<file path="config.mk">
export PLATFORM = asap7
export DESIGN_NAME = acq_trigger_ctrl
export DESIGN_NICKNAME = d
export VERILOG_FILES = /design/src/rtl/dso_pkg.sv /design/src/rtl/trig_edge_det.sv /design/src/rtl/acq_trigger_ctrl.sv
export SDC_FILE = /design/constraint.sdc
export NUM_CORES = 1
export LEC_CHECK = 0
export BUFFER_PORTS_ARGS = -buffer_cell BUFx4_ASAP7_75t_R
export CAP_MARGIN = 20
export CORE_ASPECT_RATIO = 1.75
export CORE_MARGIN = 1
export CORE_UTILIZATION = 35
export CORNER = TC
export DETAILED_ROUTE_END_ITERATION = 6
export HOLD_SLACK_MARGIN = 6.0
export PLACE_DENSITY = 0.64
export SLEW_MARGIN = 40
export SYNTH_ARGS = -nofsm -noshare
export SYNTH_HDL_FRONTEND = slang
export SYNTH_SLANG_ARGS = --single-unit
</file>
<file path="constraint.sdc">
# times in ps, capacitances in fF
create_clock -name clock -period 470 [get_ports clock]
set_clock_uncertainty 5 [all_clocks]
set_input_delay 70.5 -clock clock [delete_from_list [all_inputs] [get_ports clock]]
set_output_delay 70.5 -clock clock [all_outputs]
set_load 2 [all_outputs]
</file>
<file path="src/rtl/dso_pkg.sv">
// Shared types, depth constants and trigger-mode codes for the scope acquisition path.
package dso_pkg;

  typedef enum logic [2:0] {
    ST_IDLE     = 3'd0,
    ST_PRETRIG  = 3'd1,
    ST_ARMED    = 3'd2,
    ST_POSTTRIG = 3'd3,
    ST_HOLD     = 3'd4
  } acq_state_t;

  localparam logic [8:0] DEPTH_SINGLE = 9'd200;
  localparam logic [8:0] DEPTH_DOUBLE = 9'd400;

  localparam logic [1:0] MODE_NORMAL = 2'd0;
  localparam logic [1:0] MODE_AUTO   = 2'd1;
  localparam logic [1:0] MODE_SINGLE = 2'd2;

  function automatic logic [8:0] addr_inc(input logic [8:0] addr, input logic [8:0] depth);
    return (addr == depth - 9'd1) ? 9'd0 : addr + 9'd1;
  endfunction

  // Result is always below depth, so wrapping at 512 still yields the right value.
  function automatic logic [8:0] addr_sub(input logic [8:0] a, input logic [8:0] b,
                                          input logic [8:0] depth);
    return (a >= b) ? a - b : a + depth - b;
  endfunction

endpackage

</file>
<file path="src/rtl/trig_edge_det.sv">
// Level-crossing detector: remembers the previous accepted sample and flags a crossing.
module trig_edge_det #(
  parameter int SMP_W = 8
) (
  input  logic             clock,
  input  logic             reset,
  input  logic             clear,
  input  logic             accept,
  input  logic [SMP_W-1:0] cur,
  input  logic [SMP_W-1:0] level,
  input  logic             rising,
  output logic             hit
);

  logic [SMP_W-1:0] prev;
  logic             prev_valid;

  always_ff @(posedge clock) begin
    if (reset || clear) begin
      prev       <= '0;
      prev_valid <= 1'b0;
    end else if (accept) begin
      prev       <= cur;
      prev_valid <= 1'b1;
    end
  end

  always_comb begin
    hit = 1'b0;
    if (prev_valid)
      hit = rising ? (prev < level && cur >= level) : (prev > level && cur <= level);
  end

endmodule

</file>
<file path="src/rtl/acq_trigger_ctrl.sv">
// Acquisition sequencer: fills a circular sample RAM around a trigger and freezes the frame.
//   state    | meaning
//   IDLE     | stopped; depth latched on exit
//   PRETRIG  | filling the pre-trigger half
//   ARMED    | writing and looking for a trigger (or auto timeout)
//   POSTTRIG | writing the post-trigger part
//   HOLD     | frame frozen for the display
module acq_trigger_ctrl
  import dso_pkg::*;
#(
  parameter logic [15:0] AUTO_TIMEOUT = 16'd50000,
  parameter int          SMP_W        = 8
) (
  input  logic             clock,
  input  logic             reset,
  input  logic             smp_valid,
  input  logic [SMP_W-1:0] adc_data,
  input  logic             sample_type,
  input  logic [SMP_W-1:0] trig_level,
  input  logic             trig_edge,
  input  logic [1:0]       trig_mode,
  input  logic             run,
  input  logic             disp_done,
  output logic             wr_en,
  output logic [8:0]       wr_addr,
  output logic [8:0]       frame_start,
  output logic             frame_ready,
  output logic             trig_forced,
  output logic [2:0]       state
);

  acq_state_t  st;
  logic [8:0]  depth;
  logic [8:0]  pre;
  logic [8:0]  trig_addr;
  logic [15:0] smp_cnt;
  logic        single_done;
  logic        edge_hit;
  logic        capturing;
  logic        timeout;
  logic        clear_prev;
  logic [8:0]  next_addr;
  logic [8:0]  post_last;

  assign state      = st;
  assign capturing  = (st == ST_PRETRIG) || (st == ST_ARMED) || (st == ST_POSTTRIG);
  assign wr_en      = smp_valid && run && !reset && capturing;
  assign clear_prev = (st == ST_IDLE) || (st == ST_HOLD);
  assign next_addr  = addr_inc(wr_addr, depth);
  assign post_last  = depth - pre - 9'd2;
  assign timeout    = (trig_mode == MODE_AUTO) && (smp_cnt == AUTO_TIMEOUT - 16'd1);

  trig_edge_det #(.SMP_W(SMP_W)) u_edge (
    .clock  (clock),
    .reset  (reset),
    .clear  (clear_prev),
    .accept (wr_en),
    .cur    (adc_data),
    .level  (trig_level),
    .rising (trig_edge),
    .hit    (edge_hit)
  );

  always_ff @(posedge clock) begin
    if (reset) begin
      st          <= ST_IDLE;
      wr_addr     <= '0;
      frame_start <= '0;
      frame_ready <= 1'b0;
      trig_forced <= 1'b0;
      smp_cnt     <= '0;
      depth       <= DEPTH_SINGLE;
      pre         <= DEPTH_SINGLE >> 1;
      trig_addr   <= '0;
      single_done <= 1'b0;
    end else if (!run) begin
      st          <= ST_IDLE;
      frame_ready <= 1'b0;
      smp_cnt     <= '0;
      single_done <= 1'b0;
    end else begin
      case (st)
        ST_IDLE: begin
          // After a single-shot frame, wait for run to be toggled before re-arming.
          if (!single_done) begin
            st      <= ST_PRETRIG;
            depth   <= sample_type ? DEPTH_DOUBLE : DEPTH_SINGLE;
            pre     <= sample_type ? (DEPTH_DOUBLE >> 1) : (DEPTH_SINGLE >> 1);
            wr_addr <= '0;
            smp_cnt <= '0;
          end
        end
        ST_PRETRIG: begin
          if (smp_valid) begin
            wr_addr <= next_addr;
            if (smp_cnt == {7'd0, pre - 9'd1}) begin
              st      <= ST_ARMED;
              smp_cnt <= '0;
            end else begin
              smp_cnt <= smp_cnt + 16'd1;
            end
          end
        end
        ST_ARMED: begin
          if (smp_valid) begin
            wr_addr <= next_addr;
            if (edge_hit || timeout) begin
              st          <= ST_POSTTRIG;
              trig_addr   <= wr_addr;
              trig_forced <= !edge_hit;
              smp_cnt     <= '0;
            end else begin
              smp_cnt <= smp_cnt + 16'd1;
            end
          end
        end
        ST_POSTTRIG: begin
          if (smp_valid) begin
            wr_addr <= next_addr;
            if (smp_cnt == {7'd0, post_last}) begin
              st          <= ST_HOLD;
              frame_ready <= 1'b1;
              frame_start <= addr_sub(trig_addr, pre, depth);
              smp_cnt     <= '0;
            end else begin
              smp_cnt <= smp_cnt + 16'd1;
            end
          end
        end
        ST_HOLD: begin
          if (disp_done) begin
            frame_ready <= 1'b0;
            if (trig_mode == MODE_SINGLE) begin
              st          <= ST_IDLE;
              single_done <= 1'b1;
            end else begin
              st      <= ST_PRETRIG;
              wr_addr <= '0;
              smp_cnt <= '0;
            end
          end
        end
        default: st <= ST_IDLE;
      endcase
    end
  end

endmodule
</file>
==> run summary, run 1 <==
Power per Cell Area = 5020 nW/µm²
Xor-xnor portion of the synthesized cell area = 0.0799
CTS Hold Bufs = 0
Largest net degree at the start of global routing = 22
Postcts setup bufs = 0
Slew @ Worst Pin = 96.7 ps
Die W = 11.7 µm
Setup Viol. Count Final = 0
Final slew viol count = 0
Die Y-Extent = 19.1 µm
Fin crit period = 430 ps
Max-cap violations = 0
WL/cell = 1.82 µm
Final core occ = 0.415
Simple logic cell fraction of the synthesized area = 0.246
Io pins = 49
DR vias/cell = 6.60
Fillers = 808
Initial Util = 0.358
CTS Sinks = 60
Yosys reg bits = 60
Netlist cell types = 31
Num CTS Buffers = 9
HPWL after detailed placement = 944 µm
First-pass iteration count of the detailed router = 3
Die ar. = 224 µm²
Max_slew headroom = 0.698
Worst hold start = reset
Yosys Warn Count = 1
Via count = 4,281
Worst R2R Start = depth[4]
Maximum VDD drop = 1680 µV
M3 WL = 681 µm
Endpoints failing hold = 0
Ratio of cells with drive above 1 in the final layout = 0.368
Wire length on M4 = 73 µm
Required time worst endpoint = 516 ps
Post-cts resize count = 0
Inserted Diodes = 0
Min-delay worst type = primary input to flip-flop
ANT nets after route = 0
Setup crit end kind = flip-flop
Routability cong. = 0.548
Drt drc = 0
Number of global-route vias before repair = 4,162
Num rows = 62
Compound-Gate Fraction of Synth Area = 0.273
Static leakage = 61.8 nW
Area grow syn2layout = 16.0%
Critical setup path kind = flip-flop to flip-flop
Max Fclk = 2320 MHz
Adder-cell share of the synthesized area = 0.0230
Core Area = 163 µm²
Wl on M2 = 391 µm
Buffers on Ports = 48
Clock transition at path regs = 24 ps
Setup_tns = 0 ps
GRT Residual Overflow = 0
Clock Path Buffers = 2
Routed WL = 1180 µm
Synthesized cell area = 58.2 µm²
Max H-tree Level = 3
Syn_area_per_cell = 0.123 µm²
1st-iter DRT viols = 105
Crit path from = depth[4]
Sequential area share after synthesis = 0.301
Largest family of logic cells by synthesized area = compound AO/OA/AOI/OAI gates
CTS Root Buffer Type = BUFx4
Post-Syn Nets = 502
Post-Synthesis Cells = 473
Nets = 549
RSZ-0062 raised after global routing = no
Arr. time, crit path = 476 ps
CP Launch Type = flip-flop
Crit-path max FO = 6
GRT Overall Usage = 0.0657
CTS tree = done
Clock Latency Late Sink = 63 ps
Status = finished, final reports clean
Global-route wire length before repair = 1910 µm
Final period util = 0.916
## synth_stat cells
| cell type | n | area (µm²) |
|---|---|---|
| AOI211x1 | 20 | 3.50 |
| OA21x2 | 14 | 1.43 |
| OA211x2 | 31 | 3.62 |
| DFFHQNx1 | 60 | 17.5 |
| OR2x2 | 12 | 1.05 |
| OAI21x1 | 2 | 0.233 |
| OR5x1 | 6 | 0.700 |
| AO22x1 | 6 | 0.787 |
| AOI21x1 | 5 | 0.583 |
| AO31x2 | 1 | 0.233 |
| OA22x2 | 2 | 0.292 |
| OR4x1 | 8 | 0.816 |
| OR3x1 | 18 | 1.57 |
| AND3x1 | 15 | 1.31 |
| AO221x1 | 4 | 0.583 |
| XOR2x2 | 11 | 1.76 |
| AO21x1 | 34 | 2.97 |
| INVx1 | 66 | 2.89 |
| AND5x1 | 5 | 0.583 |
| BUFx2 | 21 | 1.53 |
| FAx1 | 4 | 0.816 |
| AO32x2 | 1 | 0.131 |
| AND4x1 | 17 | 1.74 |
| NAND2x1 | 31 | 2.71 |
| XNOR2x2 | 18 | 2.89 |
| AND2x2 | 24 | 2.10 |
| MAJx2 | 4 | 0.525 |
| OA221x2 | 1 | 0.233 |
| NOR2x1 | 20 | 1.75 |
| BUFx3 | 1 | 0.0875 |
| AO32x1 | 11 | 1.28 |
## flip-flops by register name (all words and copies together) (netlist names), 2 cells and up
name / flops
depth: 2
smp_cnt: 16
trig_addr: 9
u_edge.prev: 8
wr_addr: 9
frame_start: 9
state: 3
## cell type report
cell class                 count  area, µm²  share of cell area
sequential                    60       17.5               0.259
timing repair buffer          58       5.77              0.0855
clock inverter                 5      0.452             0.00670
clock buffer                  11       1.06              0.0158
inverter                      66       2.89              0.0428
tap                          124       3.62              0.0536
multi-input combinational    325       36.2               0.536
## cells by family (layout without fill, tap and decap cells)
kind of cell,count (synthesis),count (layout)
compound gates,132,132
xor+xnor,29,29
fa+ha+maj,8,8
buf+inv,88,140
flops,60,60
simple gates,156,156
## metrics by stage
stage | hold slack, ps | instance area [µm²] | total power [mW] | std cells | worst slack, ps
2_1_floorplan | 49.4 | 58.2 | 0.224 | 473 | 62.7
3_3_place_gp | 50.5 | 66.0 | 0.238 | 633 | 45.2
3_5_place_dp | 51.7 | 66.0 | 0.239 | 633 | 39.8
4_1_cts | 29.9 | 67.5 | 0.340 | 649 | 41.1
5_1_grt | 26.6 | 67.5 | 0.349 | 649 | 26.6
6_report | 30.6 | 67.5 | 0.339 | 649 | 39.7
## path summary, 6_finish.rpt
kind | end | slack [ps] | cells past startpoint
setup / recovery | frame_start[6] | 40 | 10
hold / removal | trig_forced | 31 | 2
setup reg to reg | frame_start[6] | 40 | 10
hold reg to reg | u_edge.prev_valid | 52 | 1
## critical path: stages (launching register included)
cell      delay (ps)
DFFHQNx1          82
INVx1             41
FAx1              31
INVx1             21
OA211x2           43
OR3x1             44
MAJx2             39
AND2x2            29
AO21x1            26
XOR2x2            33
OA211x2           24
## report_power, final
part | switching (mW) | internal, mW
clock network | 0.0624 | 0.0441
logic | 0.0368 | 0.0387
registers | 0.00305 | 0.154
## placed cells by master, fill, tap and decap left out, drive strengths merged, types with 20 or more instances in the layout
cell type	n
DFFHQN	60
AO21	34
NAND2	31
AND2	24
AOI211	20
INV	71
NOR2	20
OA211	31
BUF	69
## layer usage
metal / GRT usage / vias up / share of wire
M1: - / 1767 / -
M2: 0.119 / 2300 / 0.33
M3: 0.155 / 183 / 0.58
M4: 0.0181 / 31 / 0.062
M5: 0.0236 / 0 / 0.028
M6: 0 / 0 / 0
M7: 0 / - / 0
Note: power is estimated with default switching activity, not from simulation.
==> inputs of run 2 (changes only) <==
--- a/config.mk
+++ b/config.mk
@@ -9,11 +9,11 @@
 export CAP_MARGIN = 20
 export CORE_ASPECT_RATIO = 1.75
 export CORE_MARGIN = 1
-export CORE_UTILIZATION = 35
+export CORE_UTILIZATION = 59
 export CORNER = TC
 export DETAILED_ROUTE_END_ITERATION = 6
 export HOLD_SLACK_MARGIN = 6.0
-export PLACE_DENSITY = 0.64
+export PLACE_DENSITY = 0.92
 export SLEW_MARGIN = 40
 export SYNTH_ARGS = -nofsm -noshare
 export SYNTH_HDL_FRONTEND = slang
==> run summary, run 2 (synthesis gave the netlist of run 1 again) <==
Status = finished, final reports clean (unchanged)
Drt drc = 0 (unchanged)
Inserted Diodes = 0 (unchanged)
Worst-path cell chain = INVx1, FAx1, INVx1, OA211x2, OR3x1, MAJx2, AND2x2, AO21x1, XOR2x2, OA211x2 (unchanged)
Most common cell after layout, fill and taps aside = INVx1 (unchanged)
WL/cell = 1.89 µm (was 1.82 µm)
ANT nets after route = 0 (unchanged)
Max H-tree Level = 3 (unchanged)
RSZ-0062 raised after global routing = no (unchanged)
Post-cts resize count = 0 (unchanged)
Buffers on Ports = 48 (unchanged)
WP buf/inv = 2 (unchanged)
Finished Layout Cells = 621 (was 649)
Setup_tns = 0 ps (unchanged)
Static leakage = 64.3 nW (was 61.8 nW)
Die W = 9.51 µm (was 11.7 µm)
Wire length on M4 = 91 µm (was 73 µm)
Area grow syn2layout = 17.0% (was 16.0%)
Slew @ Worst Pin = 101 ps (was 96.7 ps)
Via count = 4,449 (was 4,281)
CTS Hold Bufs = 0 (unchanged)
GRT Residual Overflow = 0 (unchanged)
Routability cong. = 0.586 (was 0.548)
Fillers = 450 (was 808)
Final period util = 0.935 (was 0.916)
Critical setup path kind = flip-flop to flip-flop (unchanged)
Routed WL = 1170 µm (was 1180 µm)
Nets = 549 (unchanged)
Num rows = 48 (was 62)
Worst path max stage delay = 84 ps (was 82 ps)
First-pass iteration count of the detailed router = 4 (was 3)
Max Fclk = 2280 MHz (was 2320 MHz)
Critical path's slowest cell = DFFHQNx1 (unchanged)
CP Launch Type = flip-flop (unchanged)
GRT Overall Usage = 0.104 (was 0.0657)
Arr. time, crit path = 486 ps (was 476 ps)
Required time worst endpoint = 516 ps (about the same)
Number of global-route vias before repair = 4,392 (was 4,162)
DP Cell Count = 605 (was 633)
Die ar. = 144 µm² (was 224 µm²)
Crit-path leading delay family = compound AO/OA/AOI/OAI gates (unchanged)
Postcts setup bufs = 0 (unchanged)
Num CTS Buffers = 9 (unchanged)
Max_slew headroom = 0.685 (was 0.698)
Clock transition at path regs = 23 ps (was 24 ps)
Initial Util = 0.603 (was 0.358)
Dpl cell area = 65.2 µm² (was 66.0 µm²)
CTS Sinks = 60 (unchanged)
DR vias/cell = 7.16 (was 6.60)
Global-route wire length before repair = 1930 µm (was 1910 µm)
CTS Root Buffer Type = BUFx4 (unchanged)
Max reg flops = 16 (unchanged)
Fin crit period = 439 ps (was 430 ps)
M3 WL = 681 µm (unchanged)
Wl on M2 = 359 µm (was 391 µm)
Setup crit end kind = flip-flop (unchanged)
Clock Path Buffers = 2 (unchanged)
Ratio of cells with drive above 1 in the final layout = 0.368 (unchanged)
Biggest register = smp_cnt (unchanged)
Maximum VDD drop = 2120 µV (was 1680 µV)
Design Area, Final = 68.1 µm² (was 67.5 µm²)
Max-cap violations = 0 (unchanged)
Min-delay worst type = primary input to flip-flop (unchanged)
Clock Latency Late Sink = 63 ps (about the same)
Setup Viol. Count Final = 0 (unchanged)
Final slew viol count = 0 (unchanged)
CTS tree = done (unchanged)
Endpoints failing hold = 0 (unchanged)
Final core occ = 0.705 (was 0.415)
Core Area = 96.6 µm² (was 163 µm²)
HPWL after detailed placement = 917 µm (was 944 µm)
Die Y-Extent = 15.1 µm (was 19.1 µm)
Crit-path max FO = 7 (was 6)
Largest net degree at the start of global routing = 22 (unchanged)
Most frequent cells in the layout = 66 x INVx1, 60 x DFFHQNx1, 57 x BUFx4 (unchanged)
Power per Cell Area = 6150 nW/µm² (was 5020 nW/µm²)
1st-iter DRT viols = 67 (was 105)
Io pins = 49 (unchanged)
## run 2: cell count changes in the layout (fill, tap and decap cells not counted)
cell,change
BUFx24,+4
INVx3,-2
INVx5,-2
## run 2: final timing paths
path,from,endpoint,slack [ps],depth (start not counted)
max,depth[4],frame_start[6],31,10
min,reset,trig_addr[1],31,2
max reg2reg,depth[4],frame_start[6],31,10
min reg2reg,u_edge.prev_valid,u_edge.prev_valid,52,1
## run 2: cell type report
class                      instances  area [µm²]  share of cell area
tap                               96        2.80              0.0411
timing repair buffer              58        5.77              0.0848
clock inverter                     1       0.102             0.00150
inverter                          66        2.89              0.0424
multi-input combinational        325        36.2               0.532
clock buffer                      15        2.81              0.0413
sequential                        60        17.5               0.257
## run 2: through the flow
stage	power [mW]	hold slack, ps	worst slack [ps]
2_1_floorplan	0.224	49.4	62.7
3_3_place_gp	0.237	51.7	41.3
3_5_place_dp	0.238	52.0	35.0
4_1_cts	0.418	30.2	33.9
5_1_grt	0.427	27.4	15.7
6_report	0.419	31.3	30.7
## run 2: power by group
| group | total [mW] | switching, mW | leakage, nW | internal [mW] |
|---|---|---|---|---|
| registers | 0.157 | 0.00321 | 13.1 | 0.154 |
| logic | 0.0757 | 0.0369 | 46.9 | 0.0387 |
| clock network | 0.186 | 0.0621 | 4.20 | 0.124 |
| total | 0.419 | 0.102 | 64.3 | 0.316 |
## run 2: layer usage
layer  track usage  vias to the layer above  part of all wire
M5          0.0370                        0             0.033
M1               -                     1767                 -
M4          0.0310                       43             0.078
M7               0                        -                 0
M3           0.247                      245              0.58
M6               0                        0                 0
M2           0.181                     2394              0.31
==> inputs of run 3 (changes only) <==
--- a/config.mk
+++ b/config.mk
@@ -13,7 +13,7 @@
 export CORNER = TC
 export DETAILED_ROUTE_END_ITERATION = 6
 export HOLD_SLACK_MARGIN = 6.0
-export PLACE_DENSITY = 0.92
+export PLACE_DENSITY = 0.85
 export SLEW_MARGIN = 40
 export SYNTH_ARGS = -nofsm -noshare
 export SYNTH_HDL_FRONTEND = slang
==> run summary, run 3 (synthesis gave the netlist of run 1 again) <==
Status = finished, final reports clean (unchanged)
Post-route setup slack = 32.0 ps (was 30.7 ps)
Crit-path max FO = 8 (was 7)
Fillers = 495 (was 450)
Number of global-route vias before repair = 4,236 (was 4,392)
Die Y-Extent = 15.1 µm (unchanged)
ANT nets after route = 0 (unchanged)
Buffers on Ports = 48 (unchanged)
WL/cell = 1.84 µm (was 1.89 µm)
Die ar. = 144 µm² (unchanged)
Post-cts resize count = 0 (unchanged)
Num CTS Buffers = 9 (unchanged)
Drt drc = 0 (unchanged)
Worst slack at placement = 36.7 ps (was 35.0 ps)
Endpoints failing hold = 0 (unchanged)
HPWL after detailed placement = 912 µm (was 917 µm)
Setup_tns = 0 ps (unchanged)
Clock transition at path regs = 21 ps (was 23 ps)
Min-delay worst type = primary input to flip-flop (unchanged)
CTS Root Buffer Type = BUFx4 (unchanged)
GRT Residual Overflow = 0 (unchanged)
Slew @ Worst Pin = 108 ps (was 101 ps)
Num rows = 48 (unchanged)
Clock Latency Late Sink = 62 ps (was 63 ps)
Clock Path Buffers = 2 (unchanged)
CP Launch Type = flip-flop (unchanged)
CTS tree = done (unchanged)
Area grow syn2layout = 14.6% (was 17.0%)
Static leakage = 61.7 nW (was 64.3 nW)
Worst-path cell chain = INVx1, NAND2x1, INVx1, FAx1, INVx1, OA211x2, OR3x1, MAJx2, AND2x2, OA211x2, AO21x1, OA211x2 (was INVx1, FAx1, INVx1, OA211x2, OR3x1, MAJx2, AND2x2, AO21x1, XOR2x2, OA211x2)
DR vias/cell = 6.97 (was 7.16)
GRT Overall Usage = 0.102 (was 0.104)
1st-iter DRT viols = 84 (was 67)
Worst hold slack = 30.9 ps (was 31.3 ps)
Most frequent cells in the layout = 66 x INVx1, 60 x DFFHQNx1, 57 x BUFx4 (unchanged)
Inserted Diodes = 0 (unchanged)
Core Area = 96.6 µm² (unchanged)
Via count = 4,315 (was 4,449)
Routability cong. = 0.586 (about the same)
Final period util = 0.932 (was 0.935)
First-pass iteration count of the detailed router = 4 (unchanged)
Final slew viol count = 0 (unchanged)
Biggest register = smp_cnt (unchanged)
Die W = 9.51 µm (unchanged)
Max-cap violations = 0 (unchanged)
Initial Util = 0.603 (unchanged)
Max reg flops = 16 (unchanged)
Critical setup path kind = flip-flop to flip-flop (unchanged)
Setup Viol. Count Final = 0 (unchanged)
CTS Sinks = 60 (unchanged)
Postcts setup bufs = 0 (unchanged)
Ratio of cells with drive above 1 in the final layout = 0.365 (was 0.368)
Global-route wire length before repair = 1880 µm (was 1930 µm)
Max H-tree Level = 3 (unchanged)
Largest net degree at the start of global routing = 22 (unchanged)
Required time worst endpoint = 522 ps (was 516 ps)
CTS Hold Bufs = 0 (unchanged)
Arr. time, crit path = 490 ps (was 486 ps)
Nets = 547 (was 549)
Routed WL = 1140 µm (was 1170 µm)
Fin crit period = 438 ps (was 439 ps)
Critical path's slowest cell = DFFHQNx1 (unchanged)
Power per Cell Area = 5210 nW/µm² (was 6150 nW/µm²)
Max_slew headroom = 0.661 (was 0.685)
Setup crit end kind = flip-flop (unchanged)
Io pins = 49 (unchanged)
Max Fclk = 2280 MHz (about the same)
Most common cell after layout, fill and taps aside = INVx1 (unchanged)
Maximum VDD drop = 1580 µV (was 2120 µV)
RSZ-0062 raised after global routing = no (unchanged)
Worst path max stage delay = 57 ps (was 84 ps)
-- run 3: cell count changes in the layout (fill, tap and decap cells not counted) --
cell	delta
BUFx24	-4
BUFx3	-2
INVx5	-1
BUFx2	+1
BUFx10	+1
BUFx4f	+3
-- run 3: per-layer routing --
layer / vias up / GRT usage / routed length, µm
M4: 38 / 0.0333 / 83
M1: 1762 / - / -
M7: - / 0 / 0
M2: 2306 / 0.177 / 348
M6: 0 / 0 / 0
M5: 0 / 0.0326 / 32
M3: 209 / 0.245 / 675
-- run 3: power breakdown --
| part | switching, mW | total, mW | leakage [nW] | internal (mW) |
|---|---|---|---|---|
| registers | 0.00311 | 0.157 | 13.1 | 0.154 |
| logic | 0.0368 | 0.0755 | 46.6 | 0.0386 |
| clock network | 0.0539 | 0.115 | 2.00 | 0.0609 |
-- run 3: path summary, 6_finish.rpt --
| kind | from | slack [ps] | cells after the start | end |
|---|---|---|---|---|
| worst min register to register | u_edge.prev_valid | 52 | 1 | u_edge.prev_valid |
| worst max-delay path | depth[6] | 32 | 12 | frame_start[3] |
| worst max register to register | depth[6] | 32 | 12 | frame_start[3] |
| worst min-delay path | reset | 31 | 2 | trig_forced |
-- run 3: layout make-up --
type                    count  area [µm²]  area share
well taps                  96        2.80      0.0420
repair buffers             56        5.60      0.0840
inverters                  66        2.89      0.0433
multi-input cells         325        36.2       0.543
clock buffers              16        1.69      0.0254
flip-flops and latches     60        17.5       0.262
-- run 3: critical path, delay by kind of cell (launching register included) --
| family | cells | cell delay [ps] |
|---|---|---|
| simple gates | 3 | 97 |
| fa+ha+maj | 2 | 63 |
| flops | 1 | 57 |
| buf+inv | 3 | 72 |
| compound gates | 4 | 135 |
-- run 3: stage by stage --
step	instance area [µm²]	total power, mW	utilization	std cells
3_5_place_dp	65.0	0.238	0.673	603
5_1_grt	66.7	0.356	0.690	619
6_report	66.7	0.347	0.690	619
2_1_floorplan	58.2	0.224	-	473
4_1_cts	66.7	0.347	0.690	619
3_3_place_gp	65.0	0.237	0.673	603
